==> config.mk <==
export PLATFORM = asap7
export DESIGN_NAME = piso_ser_ctrl
export DESIGN_NICKNAME = d
export VERILOG_FILES = /design/src/rtl/piso_ser_ctrl.sv
export SDC_FILE = /design/constraint.sdc
export NUM_CORES = 1
export LEC_CHECK = 0
export ABC_AREA = 0
export BUFFER_PORTS_ARGS = -buffer_cell BUFx3_ASAP7_75t_R
export CAP_MARGIN = 20
export CORE_MARGIN = 1
export CORE_UTILIZATION = 55
export CORNER = BC
export CTS_BUF_LIST = BUFx16f_ASAP7_75t_R
export CTS_CLUSTER_SIZE = 24
export DETAILED_ROUTE_END_ITERATION = 16
export GPL_ROUTABILITY_DRIVEN = 0
export GPL_TIMING_DRIVEN = 0
export PLACE_DENSITY = 0.8
export SLEW_MARGIN = 20
export SYNTH_ARGS = -nofsm -noshare
export SYNTH_HDL_FRONTEND = slang
export SYNTH_SLANG_ARGS = --single-unit
==> constraint.sdc <==
# times in ps, capacitances in fF
create_clock -name clk -period 190 [get_ports clk]
set_input_delay 38 -clock clk [delete_from_list [all_inputs] [get_ports clk]]
set_output_delay 38 -clock clk [all_outputs]
set_load 0.5 [all_outputs]
==> src/rtl/piso_ser_ctrl.sv <==
// Sequencing controller for a PISO shift datapath: valid/ready word intake, MSB-first serial
// frame with start/end markers, and an idle gap between frames. PISO_SER_PARITY_EN appends even parity.
module piso_ser_ctrl #(
   parameter int unsigned WIDTH      = 4,
   parameter int unsigned GAP_CYCLES = 1
) (
   input  logic             clk,
   input  logic             rst,
   input  logic             in_valid,
   input  logic [WIDTH-1:0] in_data,
   output logic             in_ready,
   output logic             ser_out,
   output logic             ser_valid,
   output logic             frame_start,
   output logic             frame_end,
   output logic             piso_load,
   output logic             piso_shift,
   output logic             busy
);

`ifdef PISO_SER_PARITY_EN
   localparam int unsigned FRAME_LEN = WIDTH + 1;
`else
   localparam int unsigned FRAME_LEN = WIDTH;
`endif
   localparam int unsigned CW = $clog2(WIDTH + 2);

   typedef enum logic [1:0] {StIdle, StShift, StGap} state_e;

   state_e           state_q;
   logic [WIDTH-1:0] sreg_q;
   logic [CW-1:0]    cnt_q;
   logic [3:0]       gap_q;
   logic             accept;
   logic             last_bit;
   logic             next_bit;

   assign in_ready  = rst && (state_q == StIdle);
   assign accept    = in_valid && in_ready;
   assign piso_load = accept;

   // cnt_q is the index of the frame bit currently on ser_out
   assign last_bit = (cnt_q == CW'(FRAME_LEN - 1));

`ifdef PISO_SER_PARITY_EN
   logic parity_q;
   assign next_bit = (cnt_q == CW'(WIDTH - 1)) ? parity_q : sreg_q[WIDTH-1];
`else
   assign next_bit = sreg_q[WIDTH-1];
`endif

   always_ff @(posedge clk) begin
      if (!rst) begin
         state_q     <= StIdle;
         sreg_q      <= '0;
         cnt_q       <= '0;
         gap_q       <= '0;
         ser_out     <= 1'b0;
         ser_valid   <= 1'b0;
         frame_start <= 1'b0;
         frame_end   <= 1'b0;
         piso_shift  <= 1'b0;
         busy        <= 1'b0;
`ifdef PISO_SER_PARITY_EN
         parity_q    <= 1'b0;
`endif
      end else begin
         unique case (state_q)
            StIdle: begin
               if (accept) begin
                  state_q     <= StShift;
                  // MSB goes out straight away; the register keeps the remaining bits
                  sreg_q      <= in_data << 1;
                  cnt_q       <= '0;
                  ser_out     <= in_data[WIDTH-1];
                  ser_valid   <= 1'b1;
                  frame_start <= 1'b1;
                  frame_end   <= 1'b0;
                  piso_shift  <= 1'b1;
                  busy        <= 1'b1;
`ifdef PISO_SER_PARITY_EN
                  parity_q    <= ^in_data;
`endif
               end
            end
            StShift: begin
               frame_start <= 1'b0;
               if (last_bit) begin
                  ser_out    <= 1'b0;
                  ser_valid  <= 1'b0;
                  frame_end  <= 1'b0;
                  piso_shift <= 1'b0;
                  if (GAP_CYCLES > 0) begin
                     state_q <= StGap;
                     gap_q   <= 4'(GAP_CYCLES);
                     busy    <= 1'b1;
                  end else begin
                     state_q <= StIdle;
                     busy    <= 1'b0;
                  end
               end else begin
                  ser_out   <= next_bit;
                  sreg_q    <= sreg_q << 1;
                  cnt_q     <= cnt_q + CW'(1);
                  frame_end <= (cnt_q == CW'(FRAME_LEN - 2));
               end
            end
            StGap: begin
               if (gap_q <= 4'd1) begin
                  state_q <= StIdle;
                  busy    <= 1'b0;
               end else begin
                  gap_q <= gap_q - 4'd1;
               end
            end
            default: state_q <= StIdle;
         endcase
      end
   end

endmodule

==> asap7_excerpts/config.mk <==
# Some lines of asap7/config.mk
# The design's config.mk overrides what is set with ?=.
export DONT_USE_CELLS          = *x1p*_ASAP7* *xp*_ASAP7*
export DONT_USE_CELLS          += SDF* ICG*
export MIN_ROUTING_LAYER       ?= M2
export MIN_CLK_ROUTING_LAYER   ?= M4
export MAX_ROUTING_LAYER       ?= M7
==> asap7_excerpts/tech.lef <==
# Some lines of asap7/lef/asap7_tech_1x_201209.lef
LAYER M1
  TYPE ROUTING ;
  DIRECTION VERTICAL ;
  PITCH 0.036 ;
  WIDTH 0.018 ;
END M1
LAYER M2
  TYPE ROUTING ;
  DIRECTION HORIZONTAL ;
  WIDTH 0.018 ;
  PITCH 0.045 0.036 ;
END M2
LAYER M3
  TYPE ROUTING ;
  DIRECTION VERTICAL ;
  PITCH 0.036 ;
  WIDTH 0.018 ;
END M3
LAYER M4
  TYPE ROUTING ;
  DIRECTION HORIZONTAL ;
  PITCH 0.048 ;
  WIDTH 0.024 ;
END M4
LAYER M5
  TYPE ROUTING ;
  DIRECTION VERTICAL ;
  PITCH 0.048 ;
  WIDTH 0.024 ;
END M5
LAYER M6
  TYPE ROUTING ;
  DIRECTION HORIZONTAL ;
  PITCH 0.064 ;
  WIDTH 0.032 ;
END M6
LAYER M7
  TYPE ROUTING ;
  DIRECTION VERTICAL ;
  PITCH 0.064 ;
  WIDTH 0.032 ;
  TYPE ROUTING ;
  DIRECTION VERTICAL ;
END M7
# Some lines of asap7/lef/asap7sc7p5t_28_R_1x_220121a.lef
SITE asap7sc7p5t
  CLASS CORE ;
  SIZE 0.054 BY 0.270 ;
END asap7sc7p5t
==> asap7_excerpts/setRC.tcl <==
# Some lines of asap7/setRC.tcl
# Resistance in kohm and capacitance in fF, per um of wire. Final timing uses extracted values instead.
set_layer_rc -layer M2 -resistance 4.62311E-02 -capacitance 1.84542E-01
set_layer_rc -layer M3 -resistance 3.63251E-02 -capacitance 1.53955E-01
set_layer_rc -layer M4 -resistance 2.03083E-02 -capacitance 1.89434E-01
set_layer_rc -layer M5 -resistance 1.93005E-02 -capacitance 1.71593E-01
set_layer_rc -layer M6 -resistance 1.18619E-02 -capacitance 1.76146E-01
set_layer_rc -layer M7 -resistance 1.25311E-02 -capacitance 1.47030E-01
set_wire_rc -signal -resistance 3.23151E-02 -capacitance 1.73323E-01
set_wire_rc -clock -resistance 5.13971E-02 -capacitance 1.44549E-01
==> asap7_excerpts/cells.lib <==
/* Parts of the Liberty data used for synthesis and timing (excerpt, values as in the source). It
   holds, for a selection of cell families, the type with the most instances after synthesis (run
   1). Some cells of the worst setup path after layout (run 1) are included. Delay tables are given
   for some arcs of that path, cut to the rows and columns near its slews and loads. Further tables
   are examples, with their first few index points only. All files have the units and conditions of
   the first. Other cells, attributes and tables are omitted. */
/* asap7/lib/NLDM/asap7sc7p5t_AO_RVT_FF_nldm_211120.lib.gz */
library (asap7sc7p5t_AO_RVT_FF_nldm_211120) {
  delay_model : table_lookup;
  capacitive_load_unit (1,ff);
  leakage_power_unit : "1pW";
  time_unit : "1ps";
  voltage_unit : "1V";
  nom_temperature : 0;
  nom_voltage : 0.77;
  operating_conditions (PVT_0P77V_0C) {
    process : 1;
    temperature : 0;
    voltage : 0.77;
  }
  cell (AO21x1_ASAP7_75t_R) {
    area : 0.08748;
    leakage_power () {
      value : 82.0151;
    }
    pin (Y) {
      direction : output;
      function : "(A1 * A2) + (B)";
    }
    pin (A1) {
      direction : input;
      capacitance : 0.620008;
      rise_capacitance : 0.620008;
      fall_capacitance : 0.611597;
    }
    pin (A2) {
      direction : input;
      capacitance : 0.634173;
      rise_capacitance : 0.634173;
      fall_capacitance : 0.634001;
    }
    pin (B) {
      direction : input;
      capacitance : 0.634463;
      rise_capacitance : 0.626818;
      fall_capacitance : 0.634463;
    }
  }
}
/* asap7/lib/NLDM/asap7sc7p5t_INVBUF_RVT_FF_nldm_220122.lib.gz */
library (asap7sc7p5t_INVBUF_RVT_FF_nldm_211120) {
  lu_table_template (delay_template_7x7_x1) {
    variable_1 : input_net_transition;
    variable_2 : total_output_net_capacitance;
  }
  cell (BUFx3_ASAP7_75t_R) {
    area : 0.08748;
    pin (Y) {
      direction : output;
      function : "A";
      timing () {
        related_pin : "A";
        timing_sense : positive_unate;
        timing_type : combinational;
        cell_rise (delay_template_7x7_x1) {
          index_1 ("10, 20");
          index_2 ("1.44, 2.88");
          values ( \
            "13.1278, 14.7776", \
            "15.8255, 17.495" \
          );
        }
      }
    }
    pin (A) {
      direction : input;
      capacitance : 0.693513;
      rise_capacitance : 0.693366;
      fall_capacitance : 0.693513;
    }
  }
  cell (BUFx6f_ASAP7_75t_R) {
    area : 0.1458;
    pin (Y) {
      direction : output;
      function : "A";
      timing () {
        related_pin : "A";
        timing_sense : positive_unate;
        timing_type : combinational;
        cell_rise (delay_template_7x7_x1) {
          index_1 ("5, 10, 20, 40");
          index_2 ("2.88, 5.76, 11.52");
          values ( \
            "11.1796, 12.8783, 15.8158", \
            "12.7552, 14.4453, 17.3573", \
            "15.2904, 17.0001, 19.9247", \
            "18.7636, 20.5212, 23.5191" \
          );
        }
      }
    }
    pin (A) {
      direction : input;
      capacitance : 1.33316;
      rise_capacitance : 1.33316;
      fall_capacitance : 1.32962;
    }
  }
  cell (INVx1_ASAP7_75t_R) {
    area : 0.04374;
    leakage_power () {
      value : 32.6162;
    }
    pin (Y) {
      direction : output;
      function : "!A";
    }
    pin (A) {
      direction : input;
      capacitance : 0.683716;
      rise_capacitance : 0.683678;
      fall_capacitance : 0.683716;
    }
  }
}
/* asap7/lib/NLDM/asap7sc7p5t_SIMPLE_RVT_FF_nldm_211120.lib.gz */
library (asap7sc7p5t_SIMPLE_RVT_FF_nldm_250407) {
  lu_table_template (delay_template_7x7) {
    variable_1 : input_net_transition;
    variable_2 : total_output_net_capacitance;
  }
  cell (AND2x2_ASAP7_75t_R) {
    area : 0.08748;
    cell_leakage_power : 91.3895;
    leakage_power () {
      value : 91.3895;
    }
    pin (Y) {
      direction : output;
      function : "(A * B)";
    }
    pin (A) {
      direction : input;
      capacitance : 0.565527;
      rise_capacitance : 0.565527;
      fall_capacitance : 0.554236;
    }
    pin (B) {
      direction : input;
      capacitance : 0.577011;
      rise_capacitance : 0.576139;
      fall_capacitance : 0.577011;
    }
  }
  cell (AND4x2_ASAP7_75t_R) {
    area : 0.11664;
    pin (Y) {
      direction : output;
      function : "(A * B * C * D)";
      timing () {
        related_pin : "A";
        timing_sense : positive_unate;
        timing_type : combinational;
        cell_rise (delay_template_7x7) {
          index_1 ("10, 20");
          index_2 ("1.44, 2.88");
          values ( \
            "25.0184, 28.2908", \
            "27.6553, 30.9214" \
          );
        }
      }
    }
    pin (A) {
      direction : input;
      capacitance : 0.656848;
      rise_capacitance : 0.655768;
      fall_capacitance : 0.656848;
    }
    pin (B) {
      direction : input;
      capacitance : 0.613642;
      rise_capacitance : 0.613642;
      fall_capacitance : 0.602716;
    }
    pin (C) {
      direction : input;
      capacitance : 0.611367;
      rise_capacitance : 0.611367;
      fall_capacitance : 0.600087;
    }
    pin (D) {
      direction : input;
      capacitance : 0.629098;
      rise_capacitance : 0.629098;
      fall_capacitance : 0.616871;
    }
  }
}
/* asap7/lib/NLDM/asap7sc7p5t_SEQ_RVT_FF_nldm_220123.lib */
library (asap7sc7p5t_SEQ_RVT_FF_nldm_220123) {
  lu_table_template (delay_template_7x7) {
    variable_1 : input_net_transition;
    variable_2 : total_output_net_capacitance;
  }
  power_lut_template (passive_power_template_7x1) {
    variable_1 : input_transition_time;
  }
  cell (DFFHQNx1_ASAP7_75t_R) {
    area : 0.2916;
    leakage_power () {
      value : 150.698;
    }
    pin (QN) {
      direction : output;
      function : "IQN";
      timing () {
        related_pin : "CLK";
        timing_sense : non_unate;
        timing_type : rising_edge;
        cell_rise (delay_template_7x7) {
          index_1 ("5, 10");
          index_2 ("0.72, 1.44, 2.88");
          values ( \
            "33.7549, 37.0862, 42.5329", \
            "35.3278, 38.6193, 44.0722" \
          );
        }
      }
    }
    pin (CLK) {
      direction : input;
      capacitance : 0.52201;
      rise_capacitance : 0.517449;
      fall_capacitance : 0.52201;
      internal_power () {
        when : "(!D * !QN)";
        fall_power (passive_power_template_7x1) {
          index_1 ("5, 10");
          values ( \
            "0.729938, 0.724046" \
          );
        }
      }
    }
    pin (D) {
      direction : input;
      capacitance : 0.62135;
      rise_capacitance : 0.62135;
      fall_capacitance : 0.619256;
    }
    ff (IQN,IQNN) {
      clocked_on : "CLK";
      next_state : "!D";
    }
  }
}
**Word level (Yosys, flattened, before mapping)**

Cells that the tools add are included.
W data, S select, Z words.

- Mux-type cells: 26
- $add $sub $neg: 2
- Magnitude comparators: 1
- Eq/ne operators: 9
- Reduce and logical (&&, ||, !) cells: 12

Operators by type and width:

| operator | count |
|---|---|
| $mux W4 | 4 |
| $pmux W4 S2 | 2 |
| $reduce_and A3 Y1 | 4 |
| $ne A2 B2 Y1 const B | 5 |
| $mux W1 | 8 |
| $pmux W1 S2 | 4 |
| $eq A3 B2 Y1 const B | 2 |
| $mux W2 | 3 |
| $mux W3 | 2 |
| $pmux W2 S3 | 1 |
| $pmux W3 S2 | 1 |
| $le A4 B1 Y1 const B | 1 |
| $reduce_and A4 Y1 | 1 |
| $reduce_bool A2 Y1 | 2 |
| $sub A4 B1 Y4 const B | 1 |
| $add A3 B1 Y3 const B | 1 |
| $pmux W1 S3 | 1 |
| $reduce_bool A3 Y1 | 1 |
| $eq A2 B1 Y1 const B | 1 |
| $eq A2 B2 Y1 const B | 1 |
| $logic_and A1 B1 Y1 | 2 |
| $logic_not A2 Y1 | 1 |
| $reduce_and A2 Y1 | 1 |

- Register bits: 18

**Longest topological paths before layout**

Gate-level depths: netlist (run 1).

- Word-level depth: 5
- Depth in mapped cells: 6
- Gate-level depth less buffers: 4

**Worst setup path after synthesis (run 1)**

Ideal clock, no wire load.

- Kind: register to register
- Start: register cnt_q[0]
- End: register sreg_q[2]
- Cell stages (with the launch flop): 5
- Arrival: 140.9 ps
- Path buffers: 0
- Period minus slack after synthesis: 151.0 ps
- Slack: 39.0 ps
- Cells stage by stage: DFFHQNx1 -> OR2x2 -> OA211x2 -> OR3x1 -> OA211x2

- Longest elaborated chain between the ends: 3

RTL lines:

| what | line | RTL |
|---|---|---|
| from (decl) | 32 | `logic [CW-1:0] cnt_q;` |
| from (signal assigned) | 104 | `cnt_q <= cnt_q + CW'(1);` |
| $eq A3 B2 Y1 | 43 | `assign last_bit = (cnt_q == CW'(FRAME_LEN - 1));` |
| $ne A2 B2 Y1 (no source line) | n/a |  |
| $reduce_and A3 Y1 (no source line) | n/a |  |
| to (signal assigned) | 73 | `sreg_q <= in_data << 1;` |
| to (signal assigned) | 103 | `sreg_q <= sreg_q << 1;` |
| to (decl) | 31 | `logic [WIDTH-1:0] sreg_q;` |

Every way passes these cells.
A chain may end at the register's enable or synchronous reset.

**Final worst setup path (run 1)**

- Start: register state_q[0]
- End: output port piso_load

- Longest elaborated chain between the ends: 3

RTL lines:

| what | line | RTL |
|---|---|---|
| from (decl) | 30 | `state_e state_q;` |
| from (signal assigned) | 54 | `state_q <= StIdle;` |
| from (signal assigned) | 71 | `state_q <= StShift;` |
| from (signal assigned) | 94 | `state_q <= StGap;` |
| $logic_not A2 Y1 | 38 | `assign in_ready = rst && (state_q == StIdle);` |
| $logic_and A1 B1 Y1 | 38 |  |
| $logic_and A1 B1 Y1 | 39 | `assign accept = in_valid && in_ready;` |
| to (decl) | 16 | `output logic piso_load,` |

Every way passes these cells.

**Use of the excerpt's cells after synthesis (run 1)**

Cells by type:

| cell type | count | area of all instances (µm²) |
|---|---|---|
| DFFHQNx1 | 17 | 4.957 |
| INVx1 | 13 | 0.569 |
| AND2x2 | 7 | 0.612 |
| AO21x1 | 7 | 0.612 |
| BUFx6f | 2 | 0.292 |
| BUFx3 | 2 | 0.175 |
| AND4x2 | 1 | 0.117 |
| types not in the excerpt (21) | 50 | 5.293 |
| total | 99 | 12.626 |

**Worst setup path after layout (run 1), arc by arc**

Loads are pin plus wire capacitance. Wire resistance can move a delay away from a plain table lookup.

- Kind: register to output
- Clock arrival at the launching flip-flop: 27.9 ps

Arcs:

| cell type | pins | edge in and out | wire delay to the input (ps) | input slew (ps) | output load (fF) | cell delay (ps) |
|---|---|---|---|---|---|---|
| DFFHQNx1 | CLK->QN | rise->rise | 0.0 | 7.4 | 1.44 | 37.8 |
| BUFx6f | A->Y | rise->rise | 0.1 | 17.2 | 9.99 | 18.1 |
| AND4x2 | A->Y | rise->rise | 0.7 | 14.4 | 1.38 | 26.0 |
| BUFx6f | A->Y | rise->rise | 0.1 | 11.5 | 9.22 | 16.1 |
| BUFx3 | A->Y | rise->rise | 1.3 | 13.9 | 0.67 | 13.3 |

- Arrival: 141.4 ps
- Required time: 152.0 ps
- Slack: 10.6 ps

==> results of run 1 <==
## worst register-to-register path, stage delays in order, from the launching register on
cell and delay [ps]:
DFFHQNx1 50, OR2x2 23, OA211x2 28, OR3x1 23, OA211x2 25
## registers in the layout, summed over array words and instances, names as in the netlist
register,flops
frame_start,1
frame_end,1
cnt_q,3
sreg_q,3
piso_shift,1
state_q,2
gap_q,4
ser_out,1
busy,1
## worst paths after layout
check                               start                     end  slack [ps]  cells after the start
setup reg to reg    cnt_q[0]$_SDFFE_PN0P_  sreg_q[2]$_SDFFE_PN0P_          36                      4
setup / recovery  state_q[0]$_SDFFE_PN0P_               piso_load          11                      4
hold / removal                 in_data[0]  sreg_q[1]$_SDFFE_PN0P_          24                      3
hold reg to reg    sreg_q[1]$_SDFFE_PN0P_  sreg_q[1]$_SDFFE_PN0P_          45                      2
## metrics by stage
step                 util  cell area (um^2)  cells  power [mW]
floorplan               -              12.6     99       0.192
global placement    0.676              14.8    146       0.207
detailed placement  0.676              14.8    146       0.208
CTS                 0.723              15.8    150       0.407
global route        0.723              15.8    150       0.414
finish              0.723              15.8    150       0.406
## cells in the mapped netlist
cell type	count	area, um^2
AND2x2	7	0.612
AND3x1	6	0.525
AND4x1	1	0.102
AND4x2	1	0.117
AND5x1	2	0.233
AO21x1	7	0.612
AO221x1	1	0.146
AO32x1	2	0.233
AOI21x1	3	0.350
AOI221x1	1	0.204
BUFx2	2	0.146
BUFx3	2	0.175
BUFx6f	2	0.292
DFFHQNx1	17	4.96
INVx1	13	0.569
INVx2	1	0.0583
INVx6	1	0.117
NAND2x1	7	0.612
NAND3x1	1	0.160
NOR2x1	2	0.175
NOR3x1	1	0.160
OA211x2	6	0.700
OA21x2	2	0.204
OA22x2	1	0.146
OR2x2	2	0.175
OR3x1	6	0.525
XNOR2x2	1	0.160
XOR2x2	1	0.160
## logic make-up after synthesis
kind of cell / synth area share
AOI/OAI and AO/OA: 0.206
DFF: 0.393
and+or+nand+nor: 0.269
xor gates and xnor gates: 0.0254
buffers and inverters: 0.107
## power groups by stage
stage                     Clock (mW)  Combinational, mW  Sequential [mW]
final                          0.202             0.0553            0.149
after detailed placement           0             0.0555            0.152
after CTS                      0.201             0.0557            0.149
after global placement             0             0.0548            0.152
after global routing           0.207             0.0578            0.149
after floorplan                    0             0.0405            0.152
## area by class of cell
type	instances	area [um^2]
plain buffers	6	0.612
clock buffers	3	0.962
clock inverters	1	0.0437
fillers	107	6.05
inverters	15	0.744
multi-input cells	61	6.31
flip-flops and latches	17	4.96
well taps	34	0.991
repair buffers	13	1.14
## metal layers
metal / routed length [um] / up-vias / share of wire / GRT usage
M1: - / 371 / - / -
M2: 89 / 469 / 0.42 / 0.138
M3: 100 / 40 / 0.47 / 0.119
M4: 19 / 10 / 0.089 / 0.0308
M5: 4 / 0 / 0.019 / 0.0177
M6: 0 / 0 / 0 / 0
M7: 0 / - / 0 / 0
==> run summary, run 1 <==
Worst Setup Path Type: reg -> out
RSZ-0062 raised after global routing: no
Clock power frac: 0.496
CTS tree: built
Setup repair bufs after CTS: 0
CP max-delay cell: DFFHQNx1
Final antenna-violating net count: 0
I/O pins: 15
Global route overflow: 0
CTS clock-pin slew for the worst setup and hold paths: 8 ps
Total negative setup slack: 0 ps
Max cap viols: 0
Detailed placement HPWL: 161 um
Worst slew pin tran: 40.8 ps
Post-synthesis cell area: 12.6 um^2
#FFs+latches synth: 17
Post-synthesis sequential area ratio: 0.393
H-tree levels: 1
Crit-path max FO: 10
Max Transition Viols Final: 0
CTS Buf Count: 3
ANT cells: 0
Most common cell after layout, fill and taps aside: DFFHQNx1
# hold bufs at CTS: 0
CP required: 152 ps
Largest stage delay, worst path: 38 ps
Critical-path cell list: BUFx6f > AND4x2 > BUFx6f > BUFx3
WHS: 24.4 ps
Syn_area_per_cell: 0.128 um^2
Gr usage total: 0.0625
Routed vias/inst: 5.93
Drt total wl: 214 um
Leak: 10.2 nW
Total nets after synthesis: 106
CP delay by family, top: buffers and inverters
First-pass detailed-route iteration total: 2
DR vias: 890
Share of post-route cells with drive strength above 1: 0.388
Die W: 6.79 um
Worst path bufs/invs: 3
Reg power frac: 0.368
Num rows: 17
Slew headroom: 0.872
Fmax: 5.57 GHz
Fin worst setup slack: 10.6 ps
Crit path time final: 179 ps
TritonCTS Sinks: 17
Sw Ratio: 0.207
Endpoints failing setup: 0
Mapped Cells: 99
DRC viols: 0
Vias in the first global route: 833
Power share of the combinational group: 0.136
Yosys cell types: 28
Synthesis-to-finish area growth: 24.8%
Root Driver: BUFx16f
Worst hold path type: in -> reg
First-pass GRT wire length: 356 um
Starting Density: 0.579
1st-iter DRT viols: 13
Die area: 46.1 um^2
Per-cell routed wire length: 1.43 um
Status: finished, final reports clean
Most frequent cells in the layout: 17 x DFFHQNx1, 15 x BUFx3, 14 x INVx1
PortBufs: 13
Power Internal: 0.322 mW
Sw power: 0.0843 mW
Max rail drop VDD: 10.5 mV
Tcrit/Tclk final: 0.944
Max clock buf depth: 2
Yosys warning count: 1
Fin. Hold Viols: 0
Largest net degree at the start of global routing: 11
Die Span Y: 6.79 um
CP startpoint kind: flop
Total core area: 21.8 um^2
Clock Skew: 1.53 ps
DP Worst Slack: 33.3 ps
Crit end category: output pin
Final #Nets: 124
Post-CTS sizing: 0
Power per cell area: 25800 nW/um^2
Crit path top cell by count: BUFx6f
Arrival time worst endpoint: 141 ps
Clock Latency Late Sink: 28 ps
Note: power is estimated with default switching activity, not from simulation.
==> run 2, diff against run 1 <==
--- a/config.mk
+++ b/config.mk
@@ -16,7 +16,7 @@
 export DETAILED_ROUTE_END_ITERATION = 16
 export GPL_ROUTABILITY_DRIVEN = 0
 export GPL_TIMING_DRIVEN = 0
-export PLACE_DENSITY = 0.8
+export PLACE_DENSITY_LB_ADDON = 0.08
 export SLEW_MARGIN = 20
 export SYNTH_ARGS = -nofsm -noshare
 export SYNTH_HDL_FRONTEND = slang
==> run summary, run 2 (synthesis gave the netlist of run 1 again) <==
Crit end category: output pin
Global route overflow: 0 (unchanged)
First-pass detailed-route iteration total: 2 (unchanged)
Worst Setup Path Type: reg -> out
Leak: 10.2 nW (unchanged)
Endpoints failing setup: 0 (unchanged)
First-pass GRT wire length: 344 um (-3.4%)
CTS tree: built
TritonCTS Sinks: 17 (unchanged)
Largest register FFs: 4 (unchanged)
Share of post-route cells with drive strength above 1: 0.388 (unchanged)
Crit-path max FO: 10 (unchanged)
Total core area: 21.8 um^2 (unchanged)
CP startpoint kind: flop
Vias in the first global route: 896 (+7.6%)
Fin. Hold Viols: 0 (unchanged)
Register-to-Register Path Depth: 4 (unchanged)
Slew headroom: 0.873 (about the same)
Routed vias/inst: 6.09 (+2.7%)
Max rail drop VDD: 11.8 mV (+12%)
# placed instances: 146 (unchanged)
Die W: 6.79 um (unchanged)
Largest regs: gap_q: 4 flops, cnt_q: 3 flops, sreg_q: 3 flops
H-tree levels: 1 (unchanged)
Status: finished, final reports clean
PortBufs: 13 (unchanged)
CP required: 152 ps (about the same)
Starting Density: 0.579 (unchanged)
I/O pins: 15 (unchanged)
Max cap viols: 0 (unchanged)
ANT cells: 0 (unchanged)
Power per cell area: 25700 nW/um^2 (-0.24%)
Max Transition Viols Final: 0 (unchanged)
DR vias: 914 (+2.7%)
M3 WL: 102 um (+2.0%)
Tcrit/Tclk final: 0.944 (about the same)
Sequential Area: 4.96 um^2 (unchanged)
Fillcell total: 125 (+17%)
Most frequent cells in the layout: 17 x DFFHQNx1, 15 x BUFx3, 14 x INVx1
Clock Skew: 1.36 ps (-0.166 ps)
Final antenna-violating net count: 0 (unchanged)
Multi-input logic area: 6.31 um^2 (unchanged)
M2 WL: 75 um (-16%)
Largest net degree at the start of global routing: 11 (unchanged)
Top reg by flops: gap_q
Fmax: 5.58 GHz (about the same)
Max clock buf depth: 2 (unchanged)
RSZ-0062 raised after global routing: no
Post-CTS sizing: 0 (unchanged)
Most common cell after layout, fill and taps aside: DFFHQNx1
Hold depth: 2 (-1)
Root Driver: BUFx16f
Drt total wl: 207 um (-3.3%)
Die area: 46.1 um^2 (unchanged)
Detailed placement HPWL: 158 um (-2.0%)
DRC viols: 0 (unchanged)
Worst hold path type: in -> reg
Final #Nets: 124 (unchanged)
Synthesis-to-finish area growth: 24.8% (unchanged)
1st-iter DRT viols: 32 (+19)
Arrival time worst endpoint: 141 ps (about the same)
Worst slew pin tran: 40.6 ps (-0.242 ps)
Per-cell routed wire length: 1.38 um (-3.3%)
CTS Buf Count: 3 (unchanged)
Clock Latency Late Sink: 28 ps (about the same)
Crit path time final: 179 ps (-0.0224 ps)
CTS clock-pin slew for the worst setup and hold paths: 7 ps (about the same)
# hold bufs at CTS: 0 (unchanged)
Die Span Y: 6.79 um (unchanged)
Layout Cells excl Fill: 150 (unchanged)
DR WL M4: 24 um (+26%)
Gr usage total: 0.0617 (-0.000890)
Total negative setup slack: 0 ps (unchanged)
Setup repair bufs after CTS: 0 (unchanged)
Num rows: 17 (unchanged)
==> run 2: critical path, cell delays in order (launching register included) <==
cell and delay [ps]:
DFFHQNx1 37, BUFx6f 17, AND4x2 26, BUFx6f 16
BUFx3 13
==> run 2: metal layers <==
layer | global-route usage | part of all wire | vias to the layer above
M1 | - | - | 371
M2 | 0.119 | 0.36 | 478
M3 | 0.129 | 0.49 | 54
M4 | 0.0308 | 0.12 | 11
M5 | 0.0217 | 0.024 | 0
M6 | 0 | 0 | 0
M7 | 0 | 0 | -
==> run 2: worst paths after layout <==
check                           from                        to  slack [ps]
max          state_q[0]$_SDFFE_PN0P_                 piso_load          11
min reg2reg     ser_out$_SDFFE_PN0P_      ser_out$_SDFFE_PN0P_          45
min                         in_valid  frame_start$_SDFFE_PN0P_          25
max reg2reg    cnt_q[0]$_SDFFE_PN0P_    sreg_q[3]$_SDFFE_PN0P_          37
==> run 2: power by group <==
group / internal (mW) / leakage [nW] / switching, mW
combinational: 0.0310 / 6.45 / 0.0240
clock: 0.145 / 0.995 / 0.0555
sequential: 0.146 / 2.77 / 0.00362
total: 0.322 / 10.2 / 0.0832
==> run 2: area by class of cell <==
type / count / area share
multi-input combinational: 61 / 0.401
sequential: 17 / 0.315
timing repair buffer: 13 / 0.0722
tap: 34 / 0.0629
clock buffer: 3 / 0.0611
inverter: 15 / 0.0472
buffer: 6 / 0.0389
clock inverter: 1 / 0.00278
==> run 2: stage by stage <==
| step | total power [mW] | utilization | cell area (um^2) | hold WS, ps | setup slack (ps) |
|---|---|---|---|---|---|
| 4_1_cts | 0.406 | 0.723 | 15.8 | 24.8 | 11.8 |
| 6_report | 0.405 | 0.723 | 15.8 | 24.7 | 10.6 |
| 3_5_place_dp | 0.207 | 0.676 | 14.8 | 45.2 | 33.9 |
| 2_1_floorplan | 0.192 | - | 12.6 | 40.6 | 39.0 |
| 3_3_place_gp | 0.207 | 0.676 | 14.8 | 45.0 | 33.7 |
| 5_1_grt | 0.413 | 0.723 | 15.8 | 24.7 | 6.59 |
